===== config.mk =====
export PLATFORM = asap7
export DESIGN_NAME = apb_chk_recorder
export DESIGN_NICKNAME = d
export VERILOG_FILES = /design/src/rtl/apb_chk_pkg.sv /design/src/rtl/apb_chk_recorder.sv
export SDC_FILE = /design/constraint.sdc
export NUM_CORES = 1
export LEC_CHECK = 0
export ABC_CLOCK_PERIOD_IN_PS = 210
export BUFFER_PORTS_ARGS = -buffer_cell BUFx4_ASAP7_75t_R
export CORE_MARGIN = 0.75
export CORE_UTILIZATION = 46
export CORNER = TC
export DETAILED_ROUTE_END_ITERATION = 10
export PLACE_DENSITY = 0.84
export SKIP_CTS_REPAIR_TIMING = 1
export SLEW_MARGIN = 0
export SYNTH_ARGS = -nofsm -noshare
export SYNTH_HDL_FRONTEND = slang
export SYNTH_SLANG_ARGS = --single-unit

===== constraint.sdc =====
# times in ps, capacitances in fF
create_clock -name clk -period 210 [get_ports clk]
set_input_delay 31.5 -clock clk [delete_from_list [all_inputs] [get_ports clk]]
set_output_delay 31.5 -clock clk [all_outputs]
set_load 2 [all_outputs]

===== src/rtl/apb_chk_pkg.sv =====
// Shared types for the APB protocol checker: violation classes, FSM phases
// and the first-violation priority helper.
package apb_chk_pkg;

    localparam int NUM_VIOL = 8;

    typedef enum logic [2:0] {
        V_MULTI_SEL  = 3'd0,
        V_SETUP_VIOL = 3'd1,
        V_EN_NO_SEL  = 3'd2,
        V_UNSTABLE   = 3'd3,
        V_EN_MISSING = 3'd4,
        V_TIMEOUT    = 3'd5,
        V_BAD_SLVERR = 3'd6,
        V_SEL_DROP   = 3'd7
    } viol_e;

    typedef enum logic [1:0] {
        IDLE  = 2'd0,
        SETUP = 2'd1,
        WAIT  = 2'd2
    } state_e;

    // Lowest set class index wins when several classes fire together.
    function automatic viol_e lowest_viol(input logic [NUM_VIOL-1:0] v);
        viol_e r;
        r = V_MULTI_SEL;
        for (int i = NUM_VIOL - 1; i >= 0; i--) begin
            if (v[i]) r = viol_e'(3'(i));
        end
        return r;
    endfunction

endpackage


===== src/rtl/apb_chk_recorder.sv =====
// Turns the per-cycle violation vector into registered pulses, sticky flags,
// a saturating counter, first-violation capture and the interrupt.
module apb_chk_recorder
    import apb_chk_pkg::*;
#(
    parameter int ADDR_W = 32,
    parameter int CNT_W  = 8
) (
    input  logic                clk,
    input  logic                srst,
    input  logic                clr,
    input  logic [NUM_VIOL-1:0] viol,
    input  logic [ADDR_W-1:0]   addr,
    input  logic [NUM_VIOL-1:0] irq_mask,
    output logic [NUM_VIOL-1:0] viol_o,
    output logic [NUM_VIOL-1:0] viol_sticky_o,
    output logic [CNT_W-1:0]    viol_cnt_o,
    output logic                first_valid_o,
    output logic [2:0]          first_code_o,
    output logic [ADDR_W-1:0]   first_addr_o,
    output logic                irq_o
);
    logic [NUM_VIOL-1:0] viol_reg, sticky_reg;
    logic [CNT_W-1:0]    cnt_reg, cnt_base, cnt_next;
    logic                first_valid_reg, first_base;
    viol_e               first_code_reg;
    logic [ADDR_W-1:0]   first_addr_reg;
    logic                irq_reg;
    logic                any_viol;

    assign any_viol   = |viol;
    // Clear is applied first so a same-cycle violation still gets recorded.
    assign first_base = clr ? 1'b0 : first_valid_reg;

    always_comb begin
        cnt_base = clr ? '0 : cnt_reg;
        cnt_next = cnt_base;
        if (any_viol && (cnt_base != '1)) cnt_next = cnt_base + CNT_W'(1);
    end

    always_ff @(posedge clk) begin
        if (srst) begin
            viol_reg        <= '0;
            sticky_reg      <= '0;
            cnt_reg         <= '0;
            first_valid_reg <= 1'b0;
            first_code_reg  <= V_MULTI_SEL;
            first_addr_reg  <= '0;
            irq_reg         <= 1'b0;
        end else begin
            viol_reg   <= viol;
            sticky_reg <= (clr ? '0 : sticky_reg) | viol;
            cnt_reg    <= cnt_next;
            irq_reg    <= |(sticky_reg & irq_mask);
            if (!first_base && any_viol) begin
                first_valid_reg <= 1'b1;
                first_code_reg  <= lowest_viol(viol);
                first_addr_reg  <= addr;
            end else if (clr) begin
                first_valid_reg <= 1'b0;
                first_code_reg  <= V_MULTI_SEL;
                first_addr_reg  <= '0;
            end
        end
    end

    assign viol_o        = viol_reg;
    assign viol_sticky_o = sticky_reg;
    assign viol_cnt_o    = cnt_reg;
    assign first_valid_o = first_valid_reg;
    assign first_code_o  = first_code_reg;
    assign first_addr_o  = first_addr_reg;
    assign irq_o         = irq_reg;
endmodule


===== asap7_excerpts/config.mk =====
# Excerpt of asap7/config.mk
# The design's config.mk overrides what is set with ?=.
export DONT_USE_CELLS          = *x1p*_ASAP7* *xp*_ASAP7*
export DONT_USE_CELLS          += SDF* ICG*
export IO_PLACER_H             ?= M4
export IO_PLACER_V             ?= M5
export PLACE_DENSITY ?= 0.60
export MIN_ROUTING_LAYER       ?= M2
export MIN_CLK_ROUTING_LAYER   ?= M4
export MAX_ROUTING_LAYER       ?= M7

===== asap7_excerpts/tech.lef =====
# Excerpt of asap7/lef/asap7_tech_1x_201209.lef
LAYER M1
  TYPE ROUTING ;
  DIRECTION VERTICAL ;
  PITCH 0.036 ;
  WIDTH 0.018 ;
END M1
LAYER M2
  TYPE ROUTING ;
  DIRECTION HORIZONTAL ;
  WIDTH 0.018 ;
  PITCH 0.045 0.036 ;
END M2
LAYER M3
  TYPE ROUTING ;
  DIRECTION VERTICAL ;
  PITCH 0.036 ;
  WIDTH 0.018 ;
END M3
LAYER M4
  TYPE ROUTING ;
  DIRECTION HORIZONTAL ;
  PITCH 0.048 ;
  WIDTH 0.024 ;
END M4
LAYER M5
  TYPE ROUTING ;
  DIRECTION VERTICAL ;
  PITCH 0.048 ;
  WIDTH 0.024 ;
END M5
LAYER M6
  TYPE ROUTING ;
  DIRECTION HORIZONTAL ;
  PITCH 0.064 ;
  WIDTH 0.032 ;
END M6
LAYER M7
  TYPE ROUTING ;
  DIRECTION VERTICAL ;
  PITCH 0.064 ;
  WIDTH 0.032 ;
  TYPE ROUTING ;
  DIRECTION VERTICAL ;
END M7
# Excerpt of asap7/lef/asap7sc7p5t_28_R_1x_220121a.lef
SITE asap7sc7p5t
  CLASS CORE ;
  SIZE 0.054 BY 0.270 ;
END asap7sc7p5t

===== asap7_excerpts/setRC.tcl =====
# Excerpt of asap7/setRC.tcl
# kohm/um and fF/um, for estimates until the routed wires are extracted.
set_layer_rc -layer M2 -resistance 4.62311E-02 -capacitance 1.84542E-01
set_layer_rc -layer M3 -resistance 3.63251E-02 -capacitance 1.53955E-01
set_layer_rc -layer M4 -resistance 2.03083E-02 -capacitance 1.89434E-01
set_layer_rc -layer M5 -resistance 1.93005E-02 -capacitance 1.71593E-01
set_layer_rc -layer M6 -resistance 1.18619E-02 -capacitance 1.76146E-01
set_layer_rc -layer M7 -resistance 1.25311E-02 -capacitance 1.47030E-01
set_wire_rc -signal -resistance 3.23151E-02 -capacitance 1.73323E-01
set_wire_rc -clock -resistance 5.13971E-02 -capacitance 1.44549E-01

===== asap7_excerpts/cells.lib =====
/* Excerpt of the cell library that the flow read, with its values unchanged. Cells: for some kinds
   of gate, the type with the most instances after synthesis of run 1. It also covers part of the
   worst setup path after synthesis of run 1. Delay tables are given for some arcs of that path. Of
   an arc's conditions, only those that set its delay on the path are kept. Units and nominal
   conditions, the same in each file, are given once. Everything else is left out. */
/* asap7/lib/NLDM/asap7sc7p5t_AO_RVT_TT_nldm_211120.lib.gz */
library (asap7sc7p5t_AO_RVT_TT_nldm_211120) {
  delay_model : table_lookup;
  capacitive_load_unit (1,ff);
  leakage_power_unit : "1pW";
  time_unit : "1ps";
  voltage_unit : "1V";
  nom_temperature : 25;
  nom_voltage : 0.7;
  operating_conditions (PVT_0P7V_25C) {
    process : 1;
    temperature : 25;
    voltage : 0.7;
  }
  lu_table_template (delay_template_7x7_x1) {
    variable_1 : input_net_transition;
    variable_2 : total_output_net_capacitance;
  }
  cell (AOI21x1_ASAP7_75t_R) {
    area : 0.11664;
    pin (Y) {
      direction : output;
      function : "(!A1 * !B) + (!A2 * !B)";
      max_capacitance : 23.04;
      timing () {
        related_pin : "A2";
        timing_sense : negative_unate;
        timing_type : combinational;
        cell_rise (delay_template_7x7_x1) {
          index_1 ("5, 10, 20, 40, 80, 160, 320");
          index_2 ("0.36, 0.72, 1.44, 2.88, 5.76, 11.52, 23.04");
          values ( \
            "8.81627, 10.2534, 13.0825, 18.6841, 29.846, 52.1161, 96.6249", \
            "10.205, 11.6247, 14.4887, 20.0967, 31.2791, 53.5571, 98.0454", \
            "12.4691, 14.1163, 17.1697, 22.8172, 33.9947, 56.2696, 100.784", \
            "15.6743, 17.6764, 21.3561, 27.8388, 39.3208, 61.6117, 106.311", \
            "20.0445, 22.7222, 27.3163, 35.4464, 48.9634, 72.4076, 117.14", \
            "26.1347, 29.6034, 35.6474, 46.218, 63.007, 91.2883, 138.723", \
            "35.3782, 39.8761, 47.9934, 61.3944, 83.2175, 118.549, 175.997" \
          );
        }
      }
    }
    pin (A1) {
      direction : input;
      capacitance : 1.11252;
    }
    pin (A2) {
      direction : input;
      capacitance : 0.963289;
    }
    pin (B) {
      direction : input;
      capacitance : 1.13437;
    }
  }
}
/* asap7/lib/NLDM/asap7sc7p5t_INVBUF_RVT_TT_nldm_220122.lib.gz */
library (asap7sc7p5t_INVBUF_RVT_TT_nldm_211120) {
  lu_table_template (delay_template_7x7_x1) {
    variable_1 : input_net_transition;
    variable_2 : total_output_net_capacitance;
  }
  cell (BUFx3_ASAP7_75t_R) {
    area : 0.08748;
    pin (Y) {
      direction : output;
      function : "A";
      max_capacitance : 92.16;
      timing () {
        related_pin : "A";
        timing_sense : positive_unate;
        timing_type : combinational;
        cell_fall (delay_template_7x7_x1) {
          index_1 ("5, 10, 20, 40, 80, 160, 320");
          index_2 ("1.44, 2.88, 5.76, 11.52, 23.04, 46.08, 92.16");
          values ( \
            "16.6395, 18.8667, 22.6254, 29.2754, 41.9648, 67.0208, 116.975", \
            "18.3329, 20.5664, 24.3236, 30.9962, 43.6936, 68.7655, 118.733", \
            "22.0225, 24.2364, 27.9728, 34.4761, 47.1618, 72.2073, 122.171", \
            "28.2286, 30.5576, 34.4179, 41.1153, 53.6814, 78.6843, 128.637", \
            "36.802, 39.3076, 43.3931, 50.3196, 63.009, 88.0221, 137.98", \
            "48.5232, 51.374, 55.7983, 62.9923, 75.8811, 100.929, 150.946", \
            "64.3952, 67.6884, 72.6856, 80.5673, 93.6845, 118.575, 168.232" \
          );
        }
      }
    }
    pin (A) {
      direction : input;
      capacitance : 0.62959;
    }
  }
  cell (INVx1_ASAP7_75t_R) {
    area : 0.04374;
    leakage_power () {
      value : 51.1588;
    }
    pin (Y) {
      direction : output;
      function : "!A";
      max_capacitance : 46.08;
    }
    pin (A) {
      direction : input;
      capacitance : 0.619928;
    }
  }
}
/* asap7/lib/NLDM/asap7sc7p5t_OA_RVT_TT_nldm_211120.lib.gz */
library (asap7sc7p5t_OA_RVT_TT_nldm_211120) {
  lu_table_template (delay_template_7x7_x1) {
    variable_1 : input_net_transition;
    variable_2 : total_output_net_capacitance;
  }
  cell (OA22x2_ASAP7_75t_R) {
    area : 0.1458;
    pin (Y) {
      direction : output;
      function : "(A1 * B1) + (A1 * B2) + (A2 * B1) + (A2 * B2)";
      max_capacitance : 92.16;
      timing () {
        related_pin : "B1";
        timing_sense : positive_unate;
        timing_type : combinational;
        when : "(A1 * !A2 * !B2)";
        cell_fall (delay_template_7x7_x1) {
          index_1 ("5, 10, 20, 40, 80, 160, 320");
          index_2 ("1.44, 2.88, 5.76, 11.52, 23.04, 46.08, 92.16");
          values ( \
            "26.0569, 29.742, 35.7247, 46.0356, 65.1963, 102.755, 177.573", \
            "27.3962, 31.08, 37.0628, 47.372, 66.5388, 104.095, 178.915", \
            "29.9929, 33.6711, 39.6545, 49.9753, 69.1384, 106.697, 181.52", \
            "34.9776, 38.6724, 44.6746, 55.0203, 74.1884, 111.751, 186.572", \
            "42.6745, 46.5965, 52.7876, 63.3215, 82.5531, 120.145, 194.957", \
            "53.838, 58.0013, 64.6027, 75.3848, 94.8747, 132.572, 207.353", \
            "69.9805, 74.6497, 81.7395, 93.0632, 112.789, 150.498, 225.429" \
          );
        }
      }
    }
    pin (A1) {
      direction : input;
      capacitance : 0.547235;
    }
    pin (A2) {
      direction : input;
      capacitance : 0.585863;
    }
    pin (B1) {
      direction : input;
      capacitance : 0.500152;
    }
    pin (B2) {
      direction : input;
      capacitance : 0.554659;
    }
  }
}
/* asap7/lib/NLDM/asap7sc7p5t_SEQ_RVT_TT_nldm_220123.lib */
library (asap7sc7p5t_SEQ_RVT_TT_nldm_220123) {
  cell (DFFHQNx1_ASAP7_75t_R) {
    area : 0.2916;
    leakage_power () {
      value : 229.737;
    }
    pin (QN) {
      direction : output;
      function : "IQN";
      max_capacitance : 46.08;
    }
    pin (CLK) {
      direction : input;
      capacitance : 0.474736;
    }
    pin (D) {
      direction : input;
      capacitance : 0.558822;
    }
    ff (IQN,IQNN) {
      clocked_on : "CLK";
      next_state : "!D";
    }
  }
}
/* asap7/lib/NLDM/asap7sc7p5t_SIMPLE_RVT_TT_nldm_211120.lib.gz */
library (asap7sc7p5t_SIMPLE_RVT_TT_nldm_211120) {
  cell (OR3x1_ASAP7_75t_R) {
    area : 0.08748;
    leakage_power () {
      value : 98.7865;
    }
    pin (Y) {
      direction : output;
      function : "(A) + (B) + (C)";
      max_capacitance : 46.08;
    }
    pin (A) {
      direction : input;
      capacitance : 0.591509;
    }
    pin (B) {
      direction : input;
      capacitance : 0.553062;
    }
    pin (C) {
      direction : input;
      capacitance : 0.553348;
    }
  }
}

## The excerpt's cells in the synthesized netlist of run 1

Instances and area:

| library cell | count | area of all instances (µm²) |
|---|---|---|
| INVx1 | 68 | 2.974 |
| DFFHQNx1 | 61 | 17.788 |
| OR3x1 | 38 | 3.324 |
| AOI21x1 | 33 | 3.849 |
| BUFx3 | 4 | 0.350 |
| OA22x2 | 1 | 0.146 |
| types not in the excerpt (22) | 128 | 12.393 |
| total | 333 | 40.824 |

## Cell delays on the worst setup path before layout of run 1

No wires, ideal clock.

- Path kind: input-to-reg
- Input arrival: 31.5 ps

Arc by arc:

| library cell | timing arc | edge in and out | input transition (ps) | fanout | output load (fF) | arc delay (ps) |
|---|---|---|---|---|---|---|
| OR4x1 | D -> Y | fall -> fall | 0.0 | 1 | 0.63 | 35.2 |
| BUFx3 | A -> Y | fall -> fall | 13.4 | 9 | 5.24 | 24.9 |
| OA22x2 | B1 -> Y | fall -> fall | 16.4 | 3 | 2.27 | 31.2 |
| BUFx6f | A -> Y | fall -> fall | 15.0 | 10 | 6.40 | 22.1 |
| BUFx6f | A -> Y | fall -> fall | 12.0 | 10 | 5.53 | 20.5 |
| OR3x1 | C -> Y | fall -> fall | 11.0 | 1 | 0.96 | 30.5 |
| AOI21x1 | A2 -> Y | fall -> rise | 13.7 | 1 | 0.56 | 11.9 |

- Data arrival time: 207.7 ps
- Data required time: 188.5 ps
- Slack: -19.2 ps

==> flow_metrics.tcl, run 1 <==
set metrics [dict create \
    ant_nets 0 \
    tightestPinTransition_ps 99.0 \
    cts_buffers 9 \
    layout_common_cells "BUFx4 (104), DFFHQNx1 (61), INVx1 (60)" \
    totalWireLength_microns 893 \
    core_sq_um 86.3 \
    grt_start_max_net_pins 32 \
    yosysWarnings 1 \
    cp_slowest_cell "DFFHQNx1" \
    clockRootBuffer "BUFx2" \
    area_growth_pct 50.5 \
    synthCells 333 \
    crit_path_end_kind "flop" \
    overflow 0 \
    reg2reg_to "viol_cnt_o[0]$_SDFF_PP0_" \
    layout.nets 564 \
    first_pass_iters 4 \
    drt-wirelength-per-cell_microns 1.53 \
    final_common_cell "BUFx4" \
    grtUsageTotal_pct 8.91 \
    crit_type "reg2reg" \
    synth_seq_cells 61 \
    max_freq_mhz 4480 \
    rsz0062_at_grt "yes" \
    outcome "finished, violations left" \
    fillers 400 \
    crit_family "simple AND/OR/NAND/NOR gates" \
    worstHoldStart "addr[8]" \
    synth_top_cell_by_area "DFFHQNx1" \
    start_util_pct 47.3 \
    synth_area_leaders "DFFHQNx1 (44%), AOI21x1 (9.4%), OR3x1 (8.1%)" \
    cp_data_arrival_time_ps 283 \
    synth_top_cell_area_share_pct 43.6 \
    timing.critical_path.buf_inv 0 \
    drt_first_iter_violations 70 \
    ys_seq_area_share_pct 43.6 \
    finalHoldViolCount 0 \
    fin_crit_sh_pct 106 \
    dp.final_hpwl_microns 675 \
    stdcell_area_sq_um 61.5 \
    power-per-cell-area_nw_per_um2 13100 \
    die_w_microns 10.9 \
    rows 34 \
    die_area_sq_um 119 \
    setup_ws_ps -13.3 \
    utilization_pct 71.2 \
    grt_pass1_vias 3279 \
    routed_via_density 5.88 \
    grt_pass1_wl_mm 1.38 \
    drc 0 \
    synth_area_sq_um 40.8 \
    setup_violations 5 \
    drive_gt1_share_pct 48.4 \
    slew_violations 0 \
    ir_drop_v 0.00429 \
    pre_cts_slack_ps -26.4 \
    gp_congestion 0.534 \
    io_buffers 111 \
    power.leakage_uw 0.0589 \
    cts_max_level 3 \
    cp-start-kind "flop" \
    post-route-min-period_ps 223 \
    diodes 0 \
    r2r_start "viol_cnt_o[7]$_SDFF_PP0_" \
    cp_max_fo 6 \
    synth_nets 384 \
    reg2regPathDepth 4 \
    violations "negative setup slack" \
    vias 3440 \
    die_h_microns 10.9 \
    clock_sinks 61 \
    timing.slew.headroom_pct 69.1 \
    crit_required_ps 270 \
    avgSynthCellArea_sq_um 0.123 \
    whs_endpoint "first_addr_o[8]$_SDFFE_PP0P_" \
    clk_latency_ps 62 \
    fin_tns_setup_ps -23.0 \
    min_path_type "in2reg" \
    yosysUniqueCellTypes 28 \
    holdPathStages 4 \
    cap_violations 0 \
    cts_tree "built" \
    reg2reg_slack_ps -13 \
    place_area_sq_um 55.9 \
    path_cells "OR4x1 > OR3x2 > OA211x2 > OA21x2" \
    clockBufferDepth 2 \
    boundaryPins 112 \
    hold_slack_ps 12.4 \
    cp_slowest_stage_delay_ps 60 \
    clock_skew_ps 5.54 \
    cts.reportedPaths.clkPinSlew_ps 33 \
]
-- cells in the mapped netlist --
| cell type | count |
|---|---|
| OA33x2 | 1 |
| INVx1 | 68 |
| OR4x2 | 1 |
| BUFx3 | 4 |
| OR5x1 | 2 |
| OR4x1 | 3 |
| DFFHQNx1 | 61 |
| NAND3x1 | 1 |
| NAND2x1 | 33 |
| OA211x2 | 6 |
| AND4x1 | 2 |
| OR2x2 | 2 |
| NOR2x1 | 7 |
| OR3x1 | 38 |
| OAI21x1 | 1 |
| AOI21x1 | 33 |
| OA22x2 | 1 |
| AO22x1 | 2 |
| AOI211x1 | 3 |
| AO21x1 | 13 |
| AO221x1 | 3 |
| OA21x2 | 6 |
| BUFx2 | 14 |
| NOR3x1 | 2 |
| AND3x1 | 5 |
| BUFx6f | 2 |
| AND2x2 | 18 |
| AO32x1 | 1 |
-- layout make-up --
class                   instances  area, sq um  share of cell area [%]
flip-flops and latches         61         17.8                    28.9
clock buffers                  14         1.74                    2.82
inverters                      68         3.16                    5.15
multi-input cells             184         18.6                    30.2
well taps                      68         1.98                    3.23
clock inverters                 1       0.0729                   0.119
repair buffers                189         18.2                    29.5
-- power breakdown --
part	leakage (uW)	internal, uW	switching, uW
Clock	0.00229	149	122
Sequential	0.0138	357	8.69
Combinational	0.0428	96.3	74.8
-- stage by stage --
stage / total power [uW] / instances
CTS: 796 / 545
detailed placement: 536 / 530
floorplan: 461 / 333
global placement: 535 / 530
global route: 830 / 585
finish: 808 / 585
-- sequential cells by signal, summed over array words and instances (netlist names) --
| register | cells |
|---|---|
| viol_sticky_o | 8 |
| first_addr_o | 32 |
| viol_cnt_o | 8 |
| viol_o | 8 |
| first_valid_o | 1 |
| irq_o | 1 |
| first_code_o | 3 |
-- how the worst max path moves through the flow --
| stage | from | endpoint | slack [ps] | depth (start not counted) |
|---|---|---|---|---|
| floorplan | viol[2] | first_addr_o[10]$_SDFFE_PP0P_ | -17 | 7 |
| global placement | viol[4] | first_addr_o[16]$_SDFFE_PP0P_ | -24 | 6 |
| detailed placement | viol[4] | first_addr_o[16]$_SDFFE_PP0P_ | -26 | 6 |
| CTS | viol_cnt_o[0]$_SDFF_PP0_ | viol_cnt_o[0] | -23 | 3 |
| global route | viol_cnt_o[7]$_SDFF_PP0_ | viol_cnt_o[0]$_SDFF_PP0_ | -16 | 4 |
| finish | viol_cnt_o[7]$_SDFF_PP0_ | viol_cnt_o[0]$_SDFF_PP0_ | -13 | 4 |
-- logic make-up after synthesis --
group	after synthesis	share of synthesized area (%)
flip-flops	61	43.6
buffers and inverters	88	11.4
AND/OR/NAND/NOR	114	25.4
AO/OA/AOI/OAI	70	19.7
-- routing by layer --
metal	track usage [%]	vias up	wire, microns
M7	0	-	0
M6	0	0	0
M5	4.36	0	52
M4	3.39	79	81
M3	17.8	206	449
M2	18.1	1726	309
M1	-	1429	-
-- worst reg2reg max path: cells and delay by family, from the launching register on --
kind	cells	stage delay (ps)
flip-flops	1	60
AND/OR/NAND/NOR	2	96
AO/OA/AOI/OAI	2	65
No activity file was read; power rests on OpenSTA's default activity.
==> run 2: changes to the inputs <==
==> constraint.sdc (replaced) <==
# times in ps, capacitances in fF
create_clock -name clk -period 210 [get_ports clk]
set_input_delay 21 -clock clk [delete_from_list [all_inputs] [get_ports clk]]
set_output_delay 21 -clock clk [all_outputs]
set_load 2 [all_outputs]
==> run 2 against run 1 <==
The run still ends with negative setup slack unresolved. Power fell by 9.1%. Sequential cell count did not move. Via count rose by 1.6%. Register-to-register slack improved by 3 ps. Global-route usage rose by 0.26 points. Fmax rose by 1.2%. Wire length rose by 1.5%. Critical endpoint unchanged. Cell area fell by 1.6%. Critical path depth did not move.
==> flow_metrics.tcl, run 2 (same netlist as run 1, synthesis figures left out) <==
set metrics [dict create \
    outcome "finished, violations left" \
    violations "negative setup slack" \
    reg2reg_slack_ps -11 \
    min_path_type "in2reg" \
    start_util_pct 47.3 \
    power.leakage_uw 0.0564 \
    grtUsageTotal_pct 9.17 \
    diodes 0 \
    m4RoutedLength_microns 68 \
    cts_max_level 3 \
    clock_skew_ps 6.14 \
    clockBufferDepth 2 \
    cp_slowest_cell "DFFHQNx1" \
    drc 0 \
    crit_path_end_kind "flop" \
    clock_sinks 61 \
    die_h_microns 10.9 \
    grt_pass1_wl_mm 1.45 \
    cap_violations 0 \
    ant_nets 0 \
    routed_via_density 5.99 \
    cp_data_arrival_time_ps 278 \
    first_pass_iters 4 \
    layout_common_cells "BUFx4 (109), INVx1 (64), DFFHQNx1 (61)" \
    grt_pass1_vias 3464 \
    max_freq_mhz 4530 \
    cts_buffers 9 \
    fin_crit_sh_pct 105 \
    clockRootBuffer "BUFx2" \
    wl_m2_microns 314 \
    timing.critical_path.buf_inv 0 \
    setup_ws_ps -10.6 \
    timing.slew.headroom_pct 64.3 \
    die_area_sq_um 119 \
    slew_violations 0 \
    drive_gt1_share_pct 47.4 \
    io_buffers 111 \
    fillers 430 \
    place_area_sq_um 56.1 \
    rsz0062_at_grt "yes" \
    largest_register_ffs 32 \
    path_cells "OR4x1 > OR3x2 > OA211x2 > OA21x2" \
    vias 3495 \
    cp_slowest_stage_delay_ps 59 \
    gp_congestion 0.539 \
    cts_tree "built" \
    power-per-cell-area_nw_per_um2 12100 \
    rows 34 \
    area_growth_pct 48.1 \
    tightestPinTransition_ps 114 \
    grt_start_max_net_pins 38 \
    post-route-min-period_ps 221 \
    totalWireLength_microns 906 \
    finalHoldViolCount 0 \
    crit_required_ps 267 \
    clk_latency_ps 61 \
    dp.final_hpwl_microns 674 \
    setup_violations 2 \
    drt-wirelength-per-cell_microns 1.55 \
    crit_family "simple AND/OR/NAND/NOR gates" \
    boundaryPins 112 \
    cp_max_fo 6 \
    drt_first_iter_violations 97 \
    crit_type "reg2reg" \
    cp-start-kind "flop" \
    layout.nets 563 \
    die_w_microns 10.9 \
    cts.reportedPaths.clkPinSlew_ps 30 \
    core_sq_um 86.3 \
    finalPower_uw 734 \
    overflow 0 \
    route.m3.wl_microns 465 \
    stdcell_area_sq_um 60.5 \
    ir_drop_v 0.00342 \
    final_common_cell "BUFx4" \
]
[run 2: worst register-to-register path, stage delays in order, from the launching register on]
cell and delay, ps:
DFFHQNx1 59, OR4x1 48, OR3x2 46, OA211x2 40, OA21x2 24
[run 2: stage by stage]
stage          cells  hold WS, ps  worst slack (ps)  utilization (%)  TNS [ps]
2_1_floorplan    333         28.0             -7.83                -     -72.1
3_5_place_dp     530         56.8             -13.9             65.1      -438
6_report         583         3.96             -10.6             70.1     -14.5
3_3_place_gp     530         56.0             -12.9             65.1      -420
4_1_cts          544        -14.7             -15.2             66.5     -39.0
5_1_grt          583       0.0739             -15.3             70.1     -36.9
[run 2: power breakdown]
part | switching (uW) | internal (uW)
clock | 115 | 82.4
combinational | 74.1 | 96.2
sequential | 9.05 | 357
total | 198 | 536
[run 2: final timing paths]
| check | from | endpoint | cells after the start |
|---|---|---|---|
| setup / recovery | viol_cnt_o[7]$_SDFF_PP0_ | viol_cnt_o[0]$_SDFF_PP0_ | 4 |
| hold / removal | addr[11] | first_addr_o[11]$_SDFFE_PP0P_ | 4 |
| hold reg to reg | first_addr_o[16]$_SDFFE_PP0P_ | first_addr_o[16]$_SDFFE_PP0P_ | 2 |
| setup reg to reg | viol_cnt_o[7]$_SDFF_PP0_ | viol_cnt_o[0]$_SDFF_PP0_ | 4 |
[run 2: per-layer routing]
layer,GRT usage (%),vias up,share of wire (%)
M1,-,1426,-
M2,19.0,1774,35
M3,18.5,217,51
M4,1.96,78,7.5
M5,5.43,0,6.3
M6,0,0,0
M7,0,-,0
[run 2: area by class of cell]
cell class                      count  area, sq um  area share [%]
Multi-Input combinational cell    184         18.6            30.7
Timing Repair Buffer              188         17.9            29.6
Sequential cell                    61         17.8            29.4
Inverter                           68         3.05            5.04
Tap cell                           68         1.98            3.28
Clock buffer                       13         1.12            1.86
Clock inverter                      1       0.0729           0.121
==> run 3: changes to the inputs <==
--- a/config.mk
+++ b/config.mk
@@ -5,10 +5,11 @@
 export SDC_FILE = /design/constraint.sdc
 export NUM_CORES = 1
 export LEC_CHECK = 0
+export ABC_AREA = 1
 export ABC_CLOCK_PERIOD_IN_PS = 210
 export BUFFER_PORTS_ARGS = -buffer_cell BUFx4_ASAP7_75t_R
 export CORE_MARGIN = 0.75
-export CORE_UTILIZATION = 46
+export CORE_UTILIZATION = 48
 export CORNER = TC
 export DETAILED_ROUTE_END_ITERATION = 10
 export PLACE_DENSITY = 0.84
==> run 3 against run 2 <==
Utilization grew 5.7 points. The run still ends with negative setup slack unresolved. Sequential share of layout area shrank 5.1 points. Die area grew 11%. Synthesized cell count grew 5.7%. Clock skew grew 0.27 ps. Largest cell class unchanged. Wire length grew 19%. First-iteration DRC count shrank 67%.
==> flow_metrics.tcl, run 3 <==
set metrics [dict create \
    outcome "finished, violations left" \
    violations "negative setup slack" \
    drt-wirelength-per-cell_microns 1.65 \
    yosysUniqueCellTypes 27 \
    netSwitchingPower_uw 250 \
    cts.reportedPaths.clkPinSlew_ps 35 \
    grt_pass1_vias 3398 \
    fin_tns_setup_ps -36.8 \
    fillers 392 \
    seq_area_sq_um 17.8 \
    finalPower_uw 930 \
    grt_start_max_net_pins 36 \
    drc 0 \
    crit_required_ps 258 \
    core_sq_um 96.6 \
    cp_data_arrival_time_ps 262 \
    ys_seq_area_share_pct 37.1 \
    holdPathStages 4 \
    synth.top_cells.by_count "INVx1 (72), DFFHQNx1 (61), AOI21x1 (44)" \
    crit_type "reg2reg" \
    finalHoldViolCount 0 \
    first_pass_iters 4 \
    cp_max_fo 6 \
    diodes 0 \
    synth_area_leaders "DFFHQNx1 (37%), NAND3x1 (12%), AOI21x1 (11%)" \
    post-route-min-period_ps 214 \
    ir_drop_v 0.00642 \
    layout.nets 626 \
    pwr-share-clk_pct 36.8 \
    whs_endpoint "viol_cnt_o[6]$_SDFF_PP0_" \
    p_seq_share_pct 39.2 \
    timing.slew.headroom_pct 46.5 \
    clock_sinks 61 \
    r2r_start "viol_cnt_o[0]$_SDFF_PP0_" \
    rsz0062_at_grt "yes" \
    layout_common_cells "BUFx4 (109), BUFx2 (80), INVx1 (69)" \
    setup_violations 20 \
    dp.final_hpwl_microns 741 \
    power-per-cell-area_nw_per_um2 12700 \
    die_h_microns 11.5 \
    utilization_pct 75.8 \
    vias 3740 \
    overflow 0 \
    synth_top_cell_by_area "DFFHQNx1" \
    clock_skew_ps 6.42 \
    die_w_microns 11.5 \
    largest_register_ffs 32 \
    grtUsageTotal_pct 8.97 \
    drt_first_iter_violations 32 \
    synth_area_sq_um 48.0 \
    ant_nets 0 \
    cap_violations 0 \
    yosysMostFrequentCell "INVx1" \
    cts_buffers 9 \
    reg2regPathDepth 6 \
    drive_gt1_share_pct 52.6 \
    grt_pass1_wl_mm 1.55 \
    p_comb_share_pct 24.0 \
    clockBufferDepth 2 \
    cts_tree "built" \
    setup_ws_ps -3.92 \
    area_growth_pct 52.6 \
    slew_violations 0 \
    reg2reg_to "viol_cnt_o[2]$_SDFF_PP0_" \
    die_area_sq_um 132 \
    crit_path_end_kind "flop" \
    totalWireLength_mm 1.08 \
    clockRootBuffer "BUFx2" \
    io_buffers 111 \
    multi_input_area_sq_um 24.8 \
    gp_congestion 0.546 \
    p_int_uw 680 \
    place_area_sq_um 63.0 \
    synth_top_cell_area_share_pct 37.1 \
    final_common_cell "BUFx4" \
    cp-start-kind "flop" \
    start_util_pct 49.7 \
    fin_crit_sh_pct 102 \
    yosysWarnings 1 \
    ys.flop_type "DFFHQNx1" \
    cts_max_level 3 \
    power.leakage_uw 0.0695 \
    tightestPinTransition_ps 171 \
    boundaryPins 112 \
    routed_via_density 5.74 \
    min_path_type "in2reg" \
    avgSynthCellArea_sq_um 0.136 \
    stdcell_area_sq_um 73.2 \
    synth_nets 403 \
    rows 36 \
    worstHoldStart "srst" \
    synthCells 352 \
    max_freq_mhz 4670 \
    synth_seq_cells 61 \
    clk_latency_ps 62 \
    sw_frac_of_total_pct 26.9 \
    reg2reg_slack_ps -4 \
    async_flop_share_pct 0 \
]
-- run 3: changes by cell type in the layout (fill, tap and decap cells not counted), moves of 11 or more --
cell     change
AOI21x1     +11
BUFx2       +31
NAND2x1     -17
NAND2x2     +36
NAND3x1     +35
NOR2x1      +15
OR3x1       -36
-- run 3: per-stage QoR --
stage          hold WS [ps]  std cells  worst slack, ps
6_report               2.05        652            -3.92
5_1_grt              -0.209        652            -13.6
4_1_cts               -19.8        571            -25.0
3_5_place_dp           53.2        555            -23.4
3_3_place_gp           52.8        555            -20.9
2_1_floorplan          28.1        352            -6.01
-- run 3: area by class of cell --
cell class | instances | area share [%]
clock inverters | 1 | 0.139
flip-flops and latches | 61 | 24.3
well taps | 72 | 2.87
multi-input cells | 199 | 33.9
clock buffers | 15 | 3.09
repair buffers | 227 | 30.6
inverters | 76 | 4.90
repair inverters | 1 | 0.159
-- run 3: worst max path at each step --
stage | from | end | cells after the start | slack, ps
3_5_place_dp | viol[1] | first_code_o[0]$_SDFFE_PP0P_ | 8 | -23
3_3_place_gp | viol[1] | first_code_o[0]$_SDFFE_PP0P_ | 8 | -21
4_1_cts | first_valid_o$_SDFF_PP0_ | first_code_o[0]$_SDFFE_PP0P_ | 7 | -25
5_1_grt | viol_cnt_o[0]$_SDFF_PP0_ | viol_cnt_o[5]$_SDFF_PP0_ | 7 | -14
6_report | viol_cnt_o[0]$_SDFF_PP0_ | viol_cnt_o[2]$_SDFF_PP0_ | 6 | -4
2_1_floorplan | viol_cnt_o[0]$_SDFF_PP0_ | viol_cnt_o[6]$_SDFF_PP0_ | 6 | -6
-- run 3: kinds of logic (layout without fill, tap and decap cells) --
family | Yosys count | count (layout) | synth area share [%]
flops | 61 | 61 | 37.1
compound gates | 68 | 68 | 16.3
xor+xnor | 1 | 1 | 0.334
buf+inv | 92 | 320 | 12.0
simple gates | 130 | 130 | 34.2
-- run 3: power by group through the flow --
stage / Clock [uW] / Sequential (uW) / Combinational [uW]
finish: 342 / 364 / 224
global route: 356 / 365 / 233
CTS: 343 / 364 / 189
detailed placement: 0 / 378 / 188
global placement: 0 / 378 / 186
floorplan: 0 / 378 / 110
-- run 3: metal layers --
layer	share of wire (%)	global-route usage, %	wire length [microns]
M7	0	0	0
M6	0	0	0
M5	5.2	3.81	56
M4	6.9	2.68	74
M3	52	17.9	557
M2	36	19.5	386
-- run 3: worst max-delay path: stages (launching register included) --
cell and delay (ps):
DFFHQNx1 74, BUFx6f 28, NOR3x2 13, NAND2x2 15, OAI21x1 38, OAI21x1 18
NOR2x1 13
